$ cat src/rtl/booth_controller.sv
// booth_controller: sequencing FSM for a radix-2 Booth multiplier datapath.
// Accepts operands, runs WIDTH_IN add/sub/shift steps, then holds the product.
module booth_controller #(
    parameter int WIDTH_IN = 16,
    parameter int CNT_W    = $clog2(WIDTH_IN) + 1
) (
    input  logic             clk,
    input  logic             reset,
    input  logic             in_valid,
    output logic             in_ready,
    input  logic             abort,
    input  logic [1:0]       pp_lsb,
    output logic             ld,
    output logic             ld_m,
    output logic             ld_p,
    output logic             en,
    output logic [1:0]       alu_op,
    output logic             busy,
    output logic [CNT_W-1:0] iter,
    output logic             out_valid,
    input  logic             out_ready
);
    typedef enum logic [1:0] {IDLE, RUN, DONE} state_t;

    localparam logic [1:0] ALU_NOP = 2'b00;
    localparam logic [1:0] ALU_ADD = 2'b01;
    localparam logic [1:0] ALU_SUB = 2'b10;

    localparam logic [CNT_W-1:0] LAST = CNT_W'(WIDTH_IN - 1);
    localparam logic [CNT_W-1:0] FULL = CNT_W'(WIDTH_IN);

    state_t           state_q, state_d;
    logic [CNT_W-1:0] iter_q, iter_d;

    always_ff @(posedge clk or negedge reset) begin
        if (!reset) begin
            state_q <= IDLE;
            iter_q  <= '0;
        end else begin
            state_q <= state_d;
            iter_q  <= iter_d;
        end
    end

    always_comb begin
        state_d   = state_q;
        iter_d    = iter_q;
        in_ready  = 1'b0;
        ld        = 1'b0;
        ld_m      = 1'b0;
        ld_p      = 1'b0;
        en        = 1'b0;
        alu_op    = ALU_NOP;
        busy      = 1'b0;
        out_valid = 1'b0;

        case (state_q)
            IDLE: begin
                in_ready = ~abort;
                if (in_valid && !abort) begin
                    ld      = 1'b1;
                    ld_m    = 1'b1;
                    iter_d  = '0;
                    state_d = RUN;
                end
            end
            RUN: begin
                busy = 1'b1;
                en   = 1'b1;
                // {Q0, Q-1}: 0->1 transition adds M, 1->0 subtracts M
                unique case (1'b1)
                    (pp_lsb == 2'b01): alu_op = ALU_ADD;
                    (pp_lsb == 2'b10): alu_op = ALU_SUB;
                    default:           alu_op = ALU_NOP;
                endcase
                if (iter_q != FULL) begin
                    iter_d = iter_q + 1'b1;
                end
                if (iter_q == LAST) begin
                    state_d = DONE;
                end
            end
            DONE: begin
                out_valid = 1'b1;
                if (out_ready) begin
                    iter_d  = '0;
                    state_d = IDLE;
                end
            end
            default: begin
                iter_d  = '0;
                state_d = IDLE;
            end
        endcase

        // A product discarded by abort must never appear valid.
        if (abort) begin
            ld        = 1'b0;
            ld_m      = 1'b0;
            en        = 1'b0;
            out_valid = 1'b0;
            ld_p      = 1'b1;
            iter_d    = '0;
            state_d   = IDLE;
        end
    end

    assign iter = iter_q;

endmodule

$ cat config.mk
export PLATFORM = asap7
export DESIGN_NAME = booth_controller
export DESIGN_NICKNAME = d
export VERILOG_FILES = /design/src/rtl/booth_controller.sv
export SDC_FILE = /design/constraint.sdc
export NUM_CORES = 1
export LEC_CHECK = 0
export BUFFER_PORTS_ARGS = -buffer_cell BUFx4_ASAP7_75t_R
export CORE_AREA = 2.5 2.5 6.6 6.8
export CORNER = TC
export CTS_CLUSTER_DIAMETER = 40
export DETAILED_ROUTE_END_ITERATION = 6
export DIE_AREA = 0 0 9.1 9.3
export PLACE_DENSITY = 0.69
export SLEW_MARGIN = 5
export SYNTH_ARGS = -nofsm -noshare
export SYNTH_HDL_FRONTEND = slang
export SYNTH_SLANG_ARGS = --single-unit
$ cat constraint.sdc
# times in ps, capacitances in fF
create_clock -name clk -period 410 [get_ports clk]
set_input_delay 41 -clock clk [delete_from_list [all_inputs] [get_ports clk]]
set_output_delay 41 -clock clk [all_outputs]
set_load 1 [all_outputs]
# [After elaboration in Yosys (flattened, before gate mapping)]
# Cells that the tools add are included.
[word_totals] register_bits=7 input_bits=7 output_inout_bits=14 word_cells=40
[op_classes] add_sub_neg=1 eq_ne=10 mux=21 bitwise_logic=1 reduce_logical=5
[op_table] op="$mux 5" count=4
[op_table] op="$pmux 5 s3" count=1
[op_table] op="$ne 3x3->1 const B" count=4
[op_table] op="$mux 2" count=5
[op_table] op="$mux 1" count=9
[op_table] op="$pmux 2 s3" count=1
[op_table] op="$reduce_and 3->1" count=2
[op_table] op="$add 5x1->5 const B" count=1
[op_table] op="$eq 5x4->1 const B" count=1
[op_table] op="$ne 5x5->1 const B" count=1
[op_table] op="$eq 2x1->1 const B" count=2
[op_table] op="$eq 2x2->1 const B" count=2
[op_table] op="$pmux 2 s2" count=1
[op_table] op="$logic_not 2->1" count=1
[op_table] op="$logic_and 1x1->1" count=1
[op_table] op="$logic_not 1->1" count=1
[op_table] op="$not 1->1" count=1

# [Logic depth before layout (Yosys ltp)]
# Gate-level depths: netlist of run 1.
[depth] depth_word=5 depth_mapped=5

# [Worst setup path after synthesis of run 1]
# No wires, ideal clock.
[synth_path] path_kind="register -> register" start="register iter_q[1] (netlist: iter[1])" end="register state_q[1]" t_arrival_ps=183.8 path_slack_ps=207.6 stages_incl_launch_ff=5 synth_period_minus_slack_ps=202.4 cell_sequence="DFFASRHQNx1 OR3x1 OR2x2 OA33x2 INVx2"
[synth_via] elab_chain_len=3
[synth_lines] item="from (decl)" line_no="33" text="logic [CNT_W-1:0] iter_q, iter_d;"
[synth_lines] item="from (signal assigned)" line_no="41" text="iter_q <= iter_d;"
[synth_lines] item="$eq 5x4->1" line_no="79" text="if (iter_q == LAST) begin"
[synth_lines] item="$ne 3x3->1 (no source line)"
[synth_lines] item="$reduce_and 3->1 (no source line)"
[synth_lines] item="to (signal assigned)" line_no="40" text="state_q <= state_d;"
[synth_lines] item="to (decl)" line_no="32" text="state_t state_q, state_d;"
# No other way between the ends.
# A chain may end at the register's enable or synchronous reset.

# [Worst setup path after layout of run 1]
[layout_path] start="register state_q[1]" end="output port en"
[layout_via] elab_chain_len=3
[layout_lines] item="$eq 2x1->1" line_no="57" text="case (state_q)"
[layout_lines] item="$mux 1" line_no="57"
[layout_lines] item="$mux 1" line_no="97" text="if (abort) begin"
[layout_lines] item="to (decl)" line_no="16" text="output logic en,"
# No other way between the ends.

==> metrics.md, run 1 <==
| Metric | Value |
|---|---|
| Status | `complete, no violations` |
| Syn_area_per_cell | `roughly 0.12 um^2` |
| Warnings from Yosys | `1` |
| TNS Setup | `0 ps` |
| Number of global-route vias before repair | `slightly below 600` |
| HP Class | `input port to asynchronous set/reset pin` |
| R2R Setup Slk | `197 ps` |
| All-Layer GR Usage | `between 2 and 3%` |
| Drt wl/cell | `about 1.5 um` |
| Arrival @ worst endpoint | `215 ps` |
| M4 WL post-DR | `around 12 um` |
| Worst EP required | `369 ps` |
| Num rows | `15` |
| Sequential share of the synthesized area | `39.9%` |
| Synth top cells by count | `INVx1 (9), AND3x1 (8), DFFASRHQNx1 (7)` |
| Clock share of power | `38.0%` |
| Worst-skew pair later-pin latency | `around 37 ps` |
| Die ar. | `approximately 85 um^2` |
| Synthesized area | `6.65 um^2` |
| Seq pwr share | `between 30 and 40%` |
| Asr flop ratio synth | `100%` |
| CTS H-Tree Depth | `1` |
| Grt ovf | `0` |
| Global-route wire length before repair | `~270 um` |
| Comb pwr share | `a little under a third` |
| Peak VDD IR | `approximately 1200 uV` |
| Power, Total | `0.0447 mW` |
| Drt drc | `0` |
| Worst Path Max Fanout | `7` |
| Cells after Synth | `54` |
| Routability cong. | `0.461` |
| Clock root cell | `BUFx2` |
| Fmax | `a little under 4000 MHz` |
| Clk sinks | `7` |
| CTS tree | `built` |
| Hold Fails Final Rpt | `0` |
| Pleak | `8.48 nW` |
| Starting DRT DRC Count | `2` |
| Filler cell count | `~100` |
| Startpoint types | `flop` |
| PortBufs | `20` |
| Worst Setup End Kind | `output pin` |
| Reg2reg end | `iter[4]` |
| M2 WL | `45 um` |
| Cell accounting for the most synthesized area | `DFFASRHQNx1` |
| #FFs+latches synth | `7` |
| Setup ws final | `154 ps` |
| Vias per cell | `around 5.2` |
| Layout area overhead | `51.1%` |
| Distinct cells, synth | `20` |
| Synth top area share | `between 30% and 40%` |
| Reg2reg start | `state_q[1]` |
| Switching Fraction | `32.5%` |
| Max transition margin | `a little over 80%` |
| Drt first pass iters | `3` |
| Vias post-DR | `around 600` |
| Initial core utilization | `around two fifths` |
| Num CTS Buffers | `3` |
| Final setup fails | `0` |
| Worst-Margin Slew | `~58 ps` |
| Worst-case reg-to-reg path depth | `5` |
| Antenna diodes | `0` |
| WL M3 | `between 90 and 100 um` |
| Area contributors post-synth | `DFFASRHQNx1 (40%), AND3x1 (11%), OAI22x1 (6.6%), AO21x2 (6.1%), INVx1 (5.9%)` |
| Post-CTS setup buffers | `0` |
| Die Width | `approximately 9.1 um` |
| Largest net degree at the start of global routing | `8` |
| CP max-delay cell | `DFFASRHQNx1` |
| Cell internal pwr | `between 0.03 and 0.04 mW` |
| Predominant post-synthesis flop cell | `DFFASRHQNx1` |
| CP endpoint | `en` |
| CP cell instances | `INVx2 > OR3x2 > INVx4 > BUFx4` |
| Net switching power | `approximately 0.015 mW` |
| Clock skew | `2.11 ps` |
| Clock tree buffer depth | `2` |
| Remaining antenna violation count | `0` |
| Reg clk slew, reported paths | `15 ps` |
| Slowest cell delay on critical path | `~70 ps` |
| Worst setup path start | `state_q[1]` |
| Power Density | `between 4000 and 5000 nW/um^2` |
| MaxCap Viol Count | `0` |
| Final period util | `a little over three fifths` |
| Number of nets in the layout | `91` |
| Most numerous cell in the Yosys netlist | `INVx1` |
| Chip height | `a little over 9 um` |
| HPWL Detailed | `about 150 um` |
| WS Path Type | `flop to output pin` |
| DRT Wirelength | `167 um` |
| Minimum clock period | `256 ps` |
| Slew Limit Fails | `0` |
| Setup slack at placement | `about 200 ps` |
| Boundary Pins | `21` |
| Core area | `16.4 um^2` |
| RSZ-0062 raised after global routing | `no` |
| Share of post-route cells with drive strength above 1 | `a little under half` |
## layout make-up
| type | count | area, um^2 | area share [%] |
|---|---|---|---|
| clock buffers | 4 | 0.292 | 2.90 |
| inverters | 12 | 0.598 | 5.95 |
| multi-input cells | 32 | 3.21 | 31.9 |
| flip-flops and latches | 7 | 2.65 | 26.4 |
| well taps | 30 | 0.875 | 8.71 |
| tie cells | 7 | 0.306 | 3.05 |
| repair buffers | 21 | 2.11 | 21.0 |
## routing by layer
layer  up-vias  share of wire [%]  global-route usage, %
M7           -                  0                      0
M4          20                7.2                   1.39
M3          36                 56                   5.97
M5           0                9.0                   1.34
M1         229                  -                      -
M6           0                  0                      0
M2         298                 27                   3.68
## power by group through the flow
stage | clock, mW | sequential, mW | combinational (mW)
detailed placement | 0 | 0.0142 | 0.0138
global placement | 0 | 0.0142 | 0.0138
CTS | 0.0171 | 0.0139 | 0.0140
global route | 0.0183 | 0.0140 | 0.0146
floorplan | 0 | 0.0141 | 0.00773
finish | 0.0170 | 0.0139 | 0.0138
## worst min-delay path by stage
| stage | to | slack (ps) | depth (start not counted) |
|---|---|---|---|
| final | iter[2] | 16 | 2 |
| after global placement | iter[2] | 42 | 1 |
| after floorplan | iter[0] | 20 | 0 |
| after CTS | iter[2] | 15 | 2 |
| after global routing | iter[2] | 14 | 2 |
| after detailed placement | iter[2] | 42 | 1 |
## cells by family after synthesis
family          share of synthesized area, %
simple gates                            28.9
buf+inv                                 11.2
other cells                            0.658
compound gates                          19.3
flops                                   39.9
## flip-flops by register name, indices dropped and copies added (netlist names)
register  cells
iter          5
state_q       2
## timing repair
| item | 4_1_cts | 5_1_grt |
|---|---|---|
| hold buffers | 1 | 0 |
| hold endpoints to repair | 1 | 0 |
| gates resized for setup | 0 | 0 |
## cells in the final DEF, fill, tap and decap left out
cell          n
DFFASRHQNx1   7
AND2x4        1
BUFx2         5
OR2x2         1
OA33x2        1
AO21x2        4
NAND2x1       2
INVx1         9
AND2x2        2
OR3x1         2
INVx4         1
AO32x1        1
TIEHIx1       7
OR3x2         1
NOR2x1        3
AO21x1        2
INVx2         2
OR4x1         1
OAI22x1       3
AND3x1        8
BUFx4        20
## worst max-delay path: cells and delay by family, from the launching register on
| kind | cells | cell delay [ps] |
|---|---|---|
| flops | 1 | 72 |
| simple gates | 1 | 48 |
| buf+inv | 3 | 58 |
## stage by stage
stage	area (um^2)	hold slack [ps]	instances	utilization, %
2_1_floorplan	6.91	19.8	60	-
3_3_place_gp	9.68	42.0	108	59.0
3_5_place_dp	9.68	42.1	108	59.0
4_1_cts	10.0	15.2	113	61.2
5_1_grt	10.0	13.5	113	61.2
6_report	10.0	15.6	113	61.2
No activity file was read; power rests on OpenSTA's default activity.
==> inputs of run 2 (changes only) <==
==> constraint.sdc (replaced) <==
# times in ps, capacitances in fF
create_clock -name clk -period 245 [get_ports clk]
set_input_delay 24.5 -clock clk [delete_from_list [all_inputs] [get_ports clk]]
set_output_delay 24.5 -clock clk [all_outputs]
set_load 1 [all_outputs]
==> metrics.md, run 2 (same netlist as run 1, synthesis figures left out) <==
| Metric | Value |
|---|---|
| Placed Cells | `108 (unchanged)` |
| M4 WL post-DR | `15 um (+25%)` |
| All-Layer GR Usage | `2.75% (+0.18 points)` |
| RSZ-0062 raised after global routing | `no` |
| DRT Wirelength | `180 um (+7.8%)` |
| WS Path Type | `flop to output pin` |
| Num rows | `15 (unchanged)` |
| Clock root cell | `BUFx2` |
| Minimum clock period | `~240 ps` |
| Clk sinks | `7 (unchanged)` |
| Die ar. | `84.6 um^2 (unchanged)` |
| Design area | `10.3 um^2 (+2.5%)` |
| Boundary Pins | `21 (unchanged)` |
| Worst EP required | `221 ps (-148 ps)` |
| Arrival @ worst endpoint | `213 ps (-2 ps)` |
| WL M3 | `98 um (+4.3%)` |
| Remaining antenna violation count | `0 (unchanged)` |
| Commonest non-fill, non-tap cell in the layout | `BUFx4` |
| Grt ovf | `0 (unchanged)` |
| TNS Setup | `0 ps (unchanged)` |
| HP Class | `input port to flop` |
| Starting DRT DRC Count | `14 (+12)` |
| CTS H-Tree Depth | `1 (unchanged)` |
| PortBufs | `20 (unchanged)` |
| CP max-delay cell | `DFFASRHQNx1` |
| Largest register FFs | `5 (unchanged)` |
| Clock skew | `2.15 ps (+0.0402 ps)` |
| Routability cong. | `0.455 (-1.3%)` |
| Worst-skew pair later-pin latency | `38 ps (about the same)` |
| Vias post-DR | `607 (+4.1%)` |
| Filler cell count | `98 (-3.0%)` |
| Status | `complete, no violations` |
| Max transition margin | `81.8% (-0.14 points)` |
| Slew Limit Fails | `0 (unchanged)` |
| Commonest cells after routing, fill and taps aside | `BUFx4 (20), INVx1 (9), AND3x1 (8)` |
| Core area | `16.4 um^2 (unchanged)` |
| Hold Fails Final Rpt | `0 (unchanged)` |
| M2 WL | `47 um (+4.4%)` |
| Largest net degree at the start of global routing | `8 (unchanged)` |
| Final period util | `a little over nine tenths` |
| Reg clk slew, reported paths | `16 ps (about the same)` |
| Fmax | `4210 MHz` |
| Clock tree buffer depth | `2 (unchanged)` |
| Power, Total | `0.0769 mW (+72%)` |
| Final setup fails | `0 (unchanged)` |
| Drt drc | `0 (unchanged)` |
| Pleak | `8.87 nW (+4.7%)` |
| Peak VDD IR | `2190 uV (+83%)` |
| CP cell instances | `OR3x2 > INVx4 > BUFx4` |
| HPWL Detailed | `155 um (+3.2%)` |
| Antenna diodes | `0 (unchanged)` |
| Initial core utilization | `40.5% (unchanged)` |
| Number of global-route vias before repair | `575 (-2.0%)` |
| Startpoint types | `flop` |
| Worst Path Max Fanout | `7 (unchanged)` |
| Chip height | `9.30 um (unchanged)` |
| CTS tree | `built` |
| Cell Count, Final, Fillers Out | `116 (+2.7%)` |
| Placed Area | `9.68 um^2 (unchanged)` |
| Drt first pass iters | `2 (-1)` |
| Share of post-route cells with drive strength above 1 | `47.7% (+1.9 points)` |
| Num CTS Buffers | `3 (unchanged)` |
| Vias per cell | `5.23 (+1.4%)` |
| Layout area overhead | `54.8%` |
| Number of nets in the layout | `94 (+3.3%)` |
| Worst Setup End Kind | `output pin` |
| Global-route wire length before repair | `283 um (+6.4%)` |
| Die Width | `9.10 um (unchanged)` |
| Hold slack | `17.2 ps (+1.60 ps)` |
| Drt wl/cell | `1.55 um (+5.0%)` |
| MaxCap Viol Count | `0 (unchanged)` |
| Slowest cell delay on critical path | `74 ps (+2 ps)` |
| Worst-Margin Slew | `58.2 ps (+0.439 ps)` |
| Power Density | `7480 nW/um^2 (+68%)` |
## run 2: layer usage
layer / track usage, % / vias up / part of all wire (%)
M7: 0 / - / 0
M6: 0 / 0 / 0
M5: 1.67 / 0 / 10
M4: 1.64 / 22 / 8.3
M3: 5.68 / 39 / 54
M2: 4.41 / 311 / 26
M1: - / 235 / -
## run 2: metrics by stage
step | util (%) | setup slack [ps]
6_report | 62.8 | 7.56
3_3_place_gp | 59.0 | 33.7
3_5_place_dp | 59.0 | 33.0
5_1_grt | 62.8 | 0.265
2_1_floorplan | - | 42.6
4_1_cts | 62.2 | 4.57
## run 2: worst max-delay path, delay by kind of cell, from the launching register on
| kind | cells | cell delay (ps) |
|---|---|---|
| flops | 1 | 74 |
| buf+inv | 2 | 44 |
| simple gates | 1 | 56 |
## run 2: power breakdown
group / switching [mW] / total, mW / internal, mW
sequential: 0.00156 / 0.0232 / 0.0216
clock: 0.0132 / 0.0296 / 0.0164
combinational: 0.0109 / 0.0242 / 0.0133
## run 2: path summary, 6_finish.rpt
kind,start,to,slack (ps),cells past startpoint
max in group asynchronous,reset,iter[1],213,3
worst min-delay path,out_ready,state_q[1],17,3
worst min register to register,iter[4],iter[4],87,2
worst max register to register,state_q[1],iter[3],29,5
min in group asynchronous,reset,state_q[0],18,3
worst max-delay path,state_q[0],en,8,3
## run 2: timing repair
action,in CTS,in global routing
hold buffers,2,0
setup endpoints to repair,1,1
endpoints found under the hold margin,7,0
gates resized for setup,0,0
setup buffers,1,1
## run 2: area by class of cell
cell class                      instances  area [um^2]  area share [%]
Multi-Input combinational cell         32         3.21            31.2
Sequential cell                         7         2.65            25.8
Timing Repair Buffer                   24         2.36            22.9
Tap cell                               30        0.875            8.50
Inverter                               12        0.598            5.81
Tie cell                                7        0.306            2.97
Clock buffer                            4        0.292            2.83
